--- config.mk ---
export PLATFORM = ihp-sg13g2
export DESIGN_NAME = div_unit
export DESIGN_NICKNAME = d
export VERILOG_FILES = /design/src/rtl/riscv_pkg.sv /design/src/rtl/div_unit.sv
export SDC_FILE = /design/constraint.sdc
export NUM_CORES = 1
export LEC_CHECK = 0
export BUFFER_PORTS_ARGS = -buffer_cell sg13g2_buf_2
export CELL_PAD_IN_SITES_DETAIL_PLACEMENT = 2
export CELL_PAD_IN_SITES_GLOBAL_PLACEMENT = 2
export CORE_MARGIN = 30
export CORE_UTILIZATION = 42
export DETAILED_ROUTE_END_ITERATION = 10
export HOLD_SLACK_MARGIN = 0.05
export PLACE_DENSITY = 0.95
export SLEW_MARGIN = 20
export SYNTH_ARGS = -nofsm -noshare
export SYNTH_HDL_FRONTEND = slang
export SYNTH_SLANG_ARGS = --single-unit
--- constraint.sdc ---
create_clock -name clk -period 7.5 [get_ports clk]
set_input_delay 0.75 -clock clk [delete_from_list [all_inputs] [get_ports clk]]
set_output_delay 0.75 -clock clk [all_outputs]
set_load 0.01 [all_outputs]
--- src/rtl/riscv_pkg.sv ---
// Shared RV32 core types and constants.
// Divider op encodings and FSM states live here with XLEN.
package riscv_pkg;

  localparam int XLEN = 32;

  typedef enum logic [1:0] {
    DIV  = 2'b00,
    DIVU = 2'b01,
    REM  = 2'b10,
    REMU = 2'b11
  } div_op_t;

  typedef enum logic [1:0] {
    IDLE,
    CALC,
    DONE
  } div_state_t;

  function automatic logic [XLEN-1:0] neg_if(
    input logic [XLEN-1:0] v,
    input logic            s
  );
    return s ? -v : v;
  endfunction

endpackage

--- src/rtl/div_unit.sv ---
// Iterative restoring radix-2 RV32M divider (EX stage).
// One quotient bit per cycle; special cases bypass CALC.
module div_unit
  import riscv_pkg::*;
(
  input  logic            clk,
  input  logic            rst,
  input  logic            start,
  input  logic            flush,
  input  div_op_t         op,
  input  logic [XLEN-1:0] operand_a,
  input  logic [XLEN-1:0] operand_b,
  output logic            busy,
  output logic            done,
  output logic [XLEN-1:0] result
);

  localparam int CNT_W = $clog2(XLEN);
  localparam logic [XLEN-1:0] MIN_NEG = {1'b1, {(XLEN-1){1'b0}}};

  div_state_t      state_q, state_d;
  logic [CNT_W-1:0] cnt_q, cnt_d;
  logic [XLEN-1:0] dq_q, dq_d;
  logic [XLEN-1:0] rem_q, rem_d;
  logic [XLEN-1:0] dvs_q, dvs_d;
  logic [XLEN-1:0] res_q, res_d;
  div_op_t         op_q, op_d;
  logic            nq_q, nq_d;
  logic            nr_q, nr_d;

  logic [XLEN:0]   rem_sh;
  logic [XLEN-1:0] diff;
  logic            ge;
  logic            sgn;
  logic            is_rem_q;

  // dq_q holds the dividend; quotient bits shift in from the LSB.
  assign rem_sh   = {rem_q, dq_q[XLEN-1]};
  assign diff     = rem_sh[XLEN-1:0] - dvs_q;
  assign ge       = rem_sh >= {1'b0, dvs_q};
  assign sgn      = (op == DIV) || (op == REM);
  assign is_rem_q = (op_q == REM) || (op_q == REMU);

  always_comb begin
    state_d = state_q;
    cnt_d   = cnt_q;
    dq_d    = dq_q;
    rem_d   = rem_q;
    dvs_d   = dvs_q;
    res_d   = res_q;
    op_d    = op_q;
    nq_d    = nq_q;
    nr_d    = nr_q;
    unique case (state_q)
      IDLE: begin
        if (start && !flush) begin
          op_d = op;
          if (operand_b == '0) begin
            res_d   = (op == REM || op == REMU) ? operand_a : '1;
            state_d = DONE;
          end else if (sgn && operand_a == MIN_NEG &&
                       operand_b == '1) begin
            res_d   = (op == REM) ? '0 : MIN_NEG;
            state_d = DONE;
          end else begin
            nq_d    = sgn & (operand_a[XLEN-1] ^ operand_b[XLEN-1]);
            nr_d    = sgn & operand_a[XLEN-1];
            dq_d    = neg_if(operand_a, sgn & operand_a[XLEN-1]);
            dvs_d   = neg_if(operand_b, sgn & operand_b[XLEN-1]);
            rem_d   = '0;
            cnt_d   = CNT_W'(XLEN-1);
            state_d = CALC;
          end
        end
      end
      CALC: begin
        dq_d  = {dq_q[XLEN-2:0], ge};
        rem_d = ge ? diff : rem_sh[XLEN-1:0];
        if (cnt_q == '0) begin
          state_d = DONE;
          res_d   = is_rem_q ? neg_if(rem_d, nr_q)
                             : neg_if(dq_d, nq_q);
        end else begin
          cnt_d = cnt_q - 1'b1;
        end
      end
      DONE: state_d = IDLE;
      default: state_d = IDLE;
    endcase
    if (flush && state_q != IDLE) begin
      state_d = IDLE;
      res_d   = res_q;
    end
  end

  always_ff @(posedge clk) begin
    if (rst) begin
      state_q <= IDLE;
      cnt_q   <= '0;
      dq_q    <= '0;
      rem_q   <= '0;
      dvs_q   <= '0;
      res_q   <= '0;
      op_q    <= DIV;
      nq_q    <= 1'b0;
      nr_q    <= 1'b0;
    end else begin
      state_q <= state_d;
      cnt_q   <= cnt_d;
      dq_q    <= dq_d;
      rem_q   <= rem_d;
      dvs_q   <= dvs_d;
      res_q   <= res_d;
      op_q    <= op_d;
      nq_q    <= nq_d;
      nr_q    <= nr_d;
    end
  end

  assign busy   = state_q != IDLE;
  assign done   = (state_q == DONE) && !flush;
  assign result = res_q;

endmodule

== Word level (Yosys, flattened, before mapping) ==
Cells that the tools add are included.

* Logic and storage cells: 90
* Input bits: 70
* Register bits: 139

* Multiplexer cells: 31
* Reductions and logical operators: 22
* Order comparisons: 1
* Bitwise gates (word level): 7
* Equality and inequality tests: 14
* Add/subtract/negate cells: 6

{| class="wikitable"
|+ Operators by type and width
! kind !! count
|-
| 32-bit 2-to-1 mux || 18
|-
| 32-bit case mux with 2 select lines || 3
|-
| 32-bit negation || 4
|-
| 32-bit == test (second input constant) || 2
|-
| 33-bit by 32-bit >= comparator with 1-bit output || 1
|-
| 32-bit zero test || 1
|-
| 32-bit subtractor || 1
|-
| 5-bit 2-to-1 mux || 4
|-
| 2-bit == test (second input constant) || 5
|-
| 2-bit != test (second input constant) || 5
|-
| 5-bit case mux with 2 select lines || 1
|-
| 5-bit AND reduction || 2
|-
| 2-bit 2-to-1 mux || 4
|-
| 4-bit AND reduction || 2
|-
| 1-bit logical AND || 5
|-
| 5-bit zero test || 1
|-
| 5-bit by 1-bit subtractor with 5-bit output (second input constant) || 1
|-
| 2-bit zero test || 2
|-
| 2-bit case mux with 2 select lines || 1
|-
| 2-bit AND reduction || 2
|-
| 2-bit nonzero test || 2
|-
| 1-bit AND || 3
|-
| 1-bit logical OR || 3
|-
| 3-bit != test (second input constant) || 1
|-
| other kinds (5) || 7
|}

== Depth between registers and ports, before layout ==
Gate-level depths: netlist of the first run.

* Depth after elaboration: 8
* Depth in mapped cells: 24

== Worst setup path before layout of the first run ==
No wires, ideal clock.

* Path type: input -> register
* From: input port operand_b[0]
* To: register res_q[21], in the netlist result[21]
* Library setup time: 117 ps
* Path buffers: 8
* Setup slack: 4175 ps
* Arrival time: 3208 ps
* Stages on the path: 23
* Path through: buf_4 -> or4_1 -> buf_2 -> nor4_2 -> and4_1 -> buf_2 -> nand4_1 -> buf_2 -> nor4_2 -> nand2b_2 -> nor3_2 -> nand4_1 -> or3_1 -> buf_2 -> nor3_2 -> a221oi_1 -> buf_2 -> buf_4 -> nor3_2 -> buf_4 -> o21ai_1 -> a21oi_1 -> a21o_1

* Cells in the longest elaborated chain, start to end: 4

{| class="wikitable"
|+ RTL lines
! what !! line !! source
|-
| from (decl) || div_unit.sv:12 || <nowiki>input logic [XLEN-1:0] operand_b,</nowiki>
|-
| 32-bit == test / 32-bit zero test (equally long branches) || div_unit.sv:62, div_unit.sv:58 ||
|-
| 1-bit logical AND / 32-bit 2-to-1 mux (equally long branches) || div_unit.sv:61, div_unit.sv:58 ||
|-
| 3-bit != test (no line) / 32-bit 2-to-1 mux (equally long branches) || - ||
|-
| 5-bit AND reduction (no line) / 32-bit case mux with 2 select lines (equally long branches) || - ||
|-
| to (signal assigned) || div_unit.sv:113 || <nowiki>res_q <= res_d;</nowiki>
|-
| to (decl) || div_unit.sv:26 || <nowiki>logic [XLEN-1:0] res_q, res_d;</nowiki>
|}

Several ways; a longest one is shown, not always the timed one. The select of a mux whose other input is x is not followed.
A chain may end at the register's enable or synchronous reset.

== Worst setup path after layout of the first run ==
* From: register dvs_q[12]
* To: register res_q[31], in the netlist result[31]

* Cells in the longest elaborated chain, start to end: 7

{| class="wikitable"
|+ RTL lines
! what !! line !! source
|-
| from (decl) || div_unit.sv:25 || <nowiki>logic [XLEN-1:0] dvs_q, dvs_d;</nowiki>
|-
| from (signal assigned) || div_unit.sv:112 || <nowiki>dvs_q <= dvs_d;</nowiki>
|-
| 32-bit subtractor / 33-bit by 32-bit >= comparator with 1-bit output (equally long branches) || div_unit.sv:39, div_unit.sv:40 ||
|-
| 32-bit 2-to-1 mux || div_unit.sv:78 || <nowiki>rem_d = ge ? diff : rem_sh[XLEN-1:0];</nowiki>
|-
| 32-bit negation || riscv_pkg.sv:24 || <nowiki>return s ? -v : v;</nowiki>
|-
| 32-bit 2-to-1 mux || riscv_pkg.sv:24 ||
|-
| 32-bit 2-to-1 mux * || div_unit.sv:81 || <nowiki>res_d = is_rem_q ? neg_if(rem_d, nr_q)</nowiki>
|-
| 32-bit 2-to-1 mux * || div_unit.sv:79 || <nowiki>if (cnt_q == '0) begin</nowiki>
|-
| 32-bit case mux with 2 select lines * || div_unit.sv:54 || <nowiki>unique case (state_q)</nowiki>
|}

Mark *: on every way between the ends. The rest lies on a longest branch, timed or not. The select of a mux whose other input is x is not followed.

==> results of run 1 <==
-- layout make-up --
cell class                      instances  area [um^2]
Inverter                               73          399
Fill cell                            3960        31000
Clock inverter                         10         54.4
Tie cell                              138         1000
Clock buffer                           49         1500
Timing Repair Buffer                  242         1940
Sequential cell                       138         6760
Multi-Input combinational cell       1488        14600
-- worst paths after layout --
| path | endpoint | cells past startpoint |
|---|---|---|
| max | result[31] | 17 |
| min | result[19] | 2 |
| max reg2reg | result[31] | 17 |
| min reg2reg | result[19] | 2 |
-- worst max-delay path: cells and delay by family (launching register included) --
family,cells,cell delay [ns]
AND/OR/NAND/NOR,7,2.27
buffers and inverters,2,0.40
AO/OA/AOI/OAI,7,1.33
XOR/XNOR,1,0.12
flip-flops,1,0.30
-- state kept, by name, summed over array words and instances (netlist names) --
register  cells
dq_q         32
dvs_q        32
rem_q        32
result       32
cnt_q         5
state_q       2
nq_q          1
nr_q          1
op_q          1
-- layer usage --
layer / vias to the layer above / track usage / part of all wire
Metal5: - / 0 / 0.00046
Metal3: 951 / 0.154 / 0.36
Metal1: 6839 / - / -
Metal4: 4 / 0.0219 / 0.10
Metal2: 7958 / 0.341 / 0.54
-- power by group through the flow --
stage	logic, mW	registers (mW)	clock network, mW
after floorplan	0.684	1.06	0
after global placement	0.779	1.10	0
after detailed placement	0.829	1.10	0
after CTS	0.895	1.09	0.974
after global routing	0.989	1.10	1.01
final	0.921	1.10	0.981
-- metrics by stage --
step,utilization,power (mW),worst slack (ns),instances,hold WS [ns]
after floorplan,-,1.75,4.18,2110,0.275
after global placement,0.432,1.88,3.38,2079,0.274
after detailed placement,0.432,1.93,3.17,2079,0.276
after CTS,0.459,2.96,3.06,2138,0.284
after global routing,0.459,3.10,2.65,2138,0.294
final,0.459,3.00,2.92,2138,0.281
-- placed cells by master (no fill, tap or decap), types with 28 or more instances in the layout --
cell type	n
nor2_1	305
o21ai_1	174
nand2_1	165
a21oi_1	158
buf_1	139
dfrbpq_1	138
tiehi	138
xnor2_1	118
buf_2	103
inv_1	82
xor2_1	60
nor3_1	54
a22oi_1	49
nand2b_1	49
nand3_1	47
nand4_1	47
nor2b_1	45
nor4_1	33
buf_8	33
a21o_1	28
-- logic make-up (layout without fill, tap and decap cells) --
kind of cell              after synthesis  in the layout  share of synthesized area
AOI/OAI and AO/OA                     433            433                      0.174
muxes                                  12             12                    0.00893
other                                   1            138                   0.000298
xor gates and xnor gates              178            178                      0.106
and+or+nand+nor                       865            865                      0.310
buffers and inverters                 346            374                      0.124
DFF                                   138            138                      0.277
==> results.yml, run 1 <==
timing:
  tightest_slew_ns: 0.589
  drv_fanout: 1
  relSlewSlack: 0.765
  fin_tns_setup_ns: 0
  period_needed_ns: 4.58
  fin_worst_skew_ns: 0.0211
  fin_crit_sh: 0.611
  grt_setup_unrepaired: "no"
  hold_viol: 0
  setup_viol: 0
  drv_slew: 0
  clock.fmax_ghz: 0.218
logic_synthesis:
  synth-seq-cells: 138
  syn_avg_cell_area_um2: 12.4
  synth_top_cell_area_share: 0.277
  synth.distinct_cells: 40
  synth_commonest_cells: "305 x nor2_1, 174 x o21ai_1, 165 x nand2_1"
  syn_inst: 1973
  yosysSeqAreaShare: 0.277
  post-synth-top-area-cell: "dfrbpq_1"
  synth_flop_cell: "dfrbpq_1"
  synth_most_common_cell: "nor2_1"
  synthesis.area_um2: 24400
  yosys-top-cells-area: "dfrbpq_1 28%, nor2_1 9.1%, xnor2_1 7.0%"
  synth_warnings: 1
clock_tree:
  cts-root-buf: "buf_8"
  clock_path_buffers: 3
  cts_tree: "built"
  cts_setup_buffers: 0
  cts_resized: 0
  clkSinkCount: 138
  cts_max_level: 5
  cts_buffers: 49
  clk_pin_slew_ns: 0.03
  holdBufCountCts: 0
  clock_latency_ns: 0.40
worst_setup_path:
  timing.rr.start: "dvs_q[12]"
  cpPeakStageDelay_ns: 0.56
  end_kind: "flip-flop"
  cp-start-kind: "flip-flop"
  startpoint: "dvs_q[12]"
  crit_path_top_delay_cell: "nand4_1"
  worstPathRequired_ns: 7.74
  crit_type: "reg2reg"
  path_max_fanout: 8
  r2r_slack_ns: 2.92
  cp_data_arrival_time_ns: 4.82
  cp_cell_sequence: "inv_1 > a221oi_1 > nand2b_1 > a22oi_1 > a21o_1 > nand4_1 > buf_1 > o21ai_1 > a221oi_1 > or4_1 > nor4_2 > nand4_1 > nor4_2 > nand4_1 > o21ai_1 > xor2_1 > o21ai_1"
drt:
  num_vias: 15752
  wl_metal2_um: 46500
  drt_wl_total_um: 86500
  viasPerCell: 7.37
  initialDrtViolationCount: 1342
  wl_metal4_um: 8800
  first_pass_iters: 5
  wl_metal3_um: 31200
  drc: 0
  drt-wirelength-per-cell_um: 40.4
  ant_nets: 0
floorplan:
  ios: 104
  die_area_um2: 90600
  die_x_um: 301
  die_h_um: 301
  initial_utilization: 0.426
  design.core.area_um2: 57300
  rows: 63
  nWellTaps: 0
global_routing:
  gr-total-overflow: 0
  track_usage: 0.124
  grt_max_degree: 17
  grt_antenna_before_repair: 0
  grt_pass1_vias: 15535
  grt_pass1_wl_um: 127000
finish:
  design_area_um2: 26300
  num_antenna_cells: 0
  final_nets: 2200
  drive_gt1_frac: 0.0842
  area_growth_pct: 7.71
place:
  place_congestion: 0.497
  hpwl_um: 58400
  io_buffers: 103
  place_area_um2: 24700
power:
  internal_power_mw: 1.98
  p_clk_frac: 0.327
  p_sw_mw: 1.01
  p_leak_nw: 2010
  p_per_area_nw_per_um2: 114
  max-vdd-ir-drop_v: 0.00216
  comb_power_share: 0.307
  swShare: 0.337
  seqPwrFrac: 0.365
hold_path:
  hp-start: "result[19]"
  hold_class: "reg2reg"
job:
  maxCapViolations: 0
status:
  status: "finished, violations left"
  violations: "max-fanout violations"
Power figures use the tool's default switching activity.
==> run 2, diff against run 1 <==
Settings changed: CORE_UTILIZATION 42 to 39, PLACE_DENSITY 0.95 to 0.94.
Clock period 7.5 ns to 4.23 ns, I/O delays scaled along.
==> run 2 against run 1 <==
Against the previous run: worst setup slack got worse by 2.7 ns; non-clock buffer count grew 11; first-iteration DRC count decreased by 4.1%; largest cell class unchanged; cell area is 0.39% higher; power increased by 77%; clock power grew 73%; die area increased by 6.1%; the flow still finishes with violations (max-fanout violations); highest routed layer unchanged; routed wire length down 2.2%; critical endpoint is now dq_q[31]; largest power group unchanged; sequential share of layout area fell by 0.10 points; count of clock-buffer cells in the layout is the same; combinational power grew 82%.
==> results.yml, run 2 (synthesis results as in run 1) <==
place:
  io_buffers: 103
  place_congestion: 0.504
  hpwl_um: 58700
  dp_slack_ns: 0.209
clock_tree:
  holdBufCountCts: 0
  cts_resized: 0
  cts_setup_buffers: 0
  cts_tree: "built"
  cts_buffers: 49
  clock_path_buffers: 3
  cts-root-buf: "buf_8"
  cts_max_level: 5
  clock_latency_ns: 0.39
  clk_pin_slew_ns: 0.03
  clkSinkCount: 138
drt:
  wl_metal4_um: 7600
  ant_nets: 0
  drt-wirelength-per-cell_um: 39.4
  wl_metal2_um: 45500
  initialDrtViolationCount: 1287
  wl_metal3_um: 31500
  viasPerCell: 7.18
  num_vias: 15430
  first_pass_iters: 5
  drc: 0
  drt_wl_total_um: 84600
worst_setup_path:
  crit_type: "in2reg"
  worstPathRequired_ns: 4.37
  crit_path_top_delay_cell: "nor4_1"
  crit_path_frequent_cell: "nor4_1"
  end_kind: "flip-flop"
  rr_endpoint: "result[31]"
  cp-start-kind: "input port"
  timing.rr.start: "dvs_q[1]"
  cp_cell_sequence: "buf_2 > nor4_1 > and4_1 > nand4_1 > nor4_1 > nand2b_1 > or4_1 > nor2_1 > nand2_1 > nor2b_1 > a21oi_1 > a21oi_1 > or2_1 > buf_1 > buf_1 > nor2_1 > nor4_1"
  critPathTopFamily: "simple AND/OR/NAND/NOR gates"
  critPathBufInv: 3
  r2r_slack_ns: 0.25
  critPathCapture: "dq_q[31]"
  reg2regPathDepth: 17
  cpPeakStageDelay_ns: 0.36
  path_max_fanout: 6
  cp_data_arrival_time_ns: 4.18
  startpoint: "operand_a[3]"
  crit_cells: 17
power:
  comb_power_share: 0.315
  max-vdd-ir-drop_v: 0.00572
  p_leak_nw: 2320
  p_per_area_nw_per_um2: 202
  p_clk_frac: 0.319
  p_sw_mw: 1.77
  internal_power_mw: 3.55
  seqPwrFrac: 0.365
  swShare: 0.332
floorplan:
  design.core.area_um2: 62300
  die_x_um: 310
  die_h_um: 310
  initial_utilization: 0.392
  die_area_um2: 96100
  ios: 104
  nWellTaps: 0
  rows: 66
global_routing:
  grt_pass1_vias: 15572
  grt_max_degree: 17
  grt_pass1_wl_um: 124000
  gr-total-overflow: 0
  track_usage: 0.111
  grt_antenna_before_repair: 0
status:
  violations: "max-fanout violations"
  status: "finished, violations left"
finish:
  num_antenna_cells: 0
  area_growth_pct: 8.14
  drive_gt1_frac: 0.0856
  mostFrequentLayoutCell: "nor2_1"
  final_nets: 2211
  most-common-layout-cells: "305 x nor2_1, 174 x o21ai_1, 165 x nand2_1"
timing:
  clock.fmax_ghz: 0.247
  drv_slew: 0
  drv_fanout: 1
  fin_crit_sh: 0.955
  setup_viol: 0
  fin_ws_ns: 0.189
  tightest_slew_ns: 0.605
  period_needed_ns: 4.04
  fin_worst_skew_ns: 0.0162
  relSlewSlack: 0.759
  fin_tns_setup_ns: 0
  hold_viol: 0
job:
  maxCapViolations: 0
hold_path:
  hold_class: "reg2reg"
  holdPathStages: 2
## run 2: worst register-to-register path, stage delays in order (launching register included)
cell,delay (ns)
dfrbpq_1,0.28
nor2b_1,0.19
a21o_1,0.18
a221oi_1,0.13
a221oi_1,0.44
a221oi_1,0.40
or3_2,0.26
a21oi_2,0.09
xnor2_1,0.16
or4_1,0.29
nor4_2,0.26
nand4_1,0.18
buf_4,0.12
nor4_2,0.25
nand4_1,0.22
o21ai_1,0.15
xor2_1,0.14
o21ai_1,0.09
## run 2: power groups by stage
stage / logic, mW / registers, mW / clock network [mW]
2_1_floorplan: 1.21 / 1.89 / 0
6_report: 1.68 / 1.94 / 1.70
3_3_place_gp: 1.42 / 1.95 / 0
5_1_grt: 1.79 / 1.95 / 1.76
3_5_place_dp: 1.49 / 1.95 / 0
4_1_cts: 1.59 / 1.94 / 1.70
## run 2: worst min-delay path by stage
stage	start	end
floorplan	cnt_q[2]	cnt_q[2]
detailed placement	result[19]	result[19]
CTS	flush	state_q[0]
finish	result[19]	result[19]
global route	operand_b[0]	dvs_q[0]
global placement	result[14]	result[14]
## run 2: through the flow
stage | hold slack, ns | util | cells | total power, mW | cell area, um^2
final | 0.289 | 0.424 | 2149 | 5.32 | 26400
after global routing | 0.263 | 0.424 | 2149 | 5.50 | 26400
after CTS | 0.275 | 0.423 | 2145 | 5.23 | 26300
after detailed placement | 0.286 | 0.398 | 2086 | 3.44 | 24800
after global placement | 0.280 | 0.398 | 2086 | 3.36 | 24800
after floorplan | 0.275 | - | 2110 | 3.10 | 25400
## run 2: routing by layer
| layer | share of wire | vias up | track usage |
|---|---|---|---|
| Metal4 | 0.090 | 10 | 0.0156 |
| Metal1 | - | 6867 | - |
| Metal3 | 0.37 | 868 | 0.145 |
| Metal2 | 0.54 | 7685 | 0.302 |
| Metal5 | 0.00051 | - | 0 |
## run 2: area by class of cell
type                    instances  area, um^2
multi-input cells            1488       14600
fillers                      4330       35900
tie cells                     138        1000
clock inverters                10        54.4
repair buffers                253        2050
flip-flops and latches        138        6760
clock buffers                  49        1500
inverters                      73         399
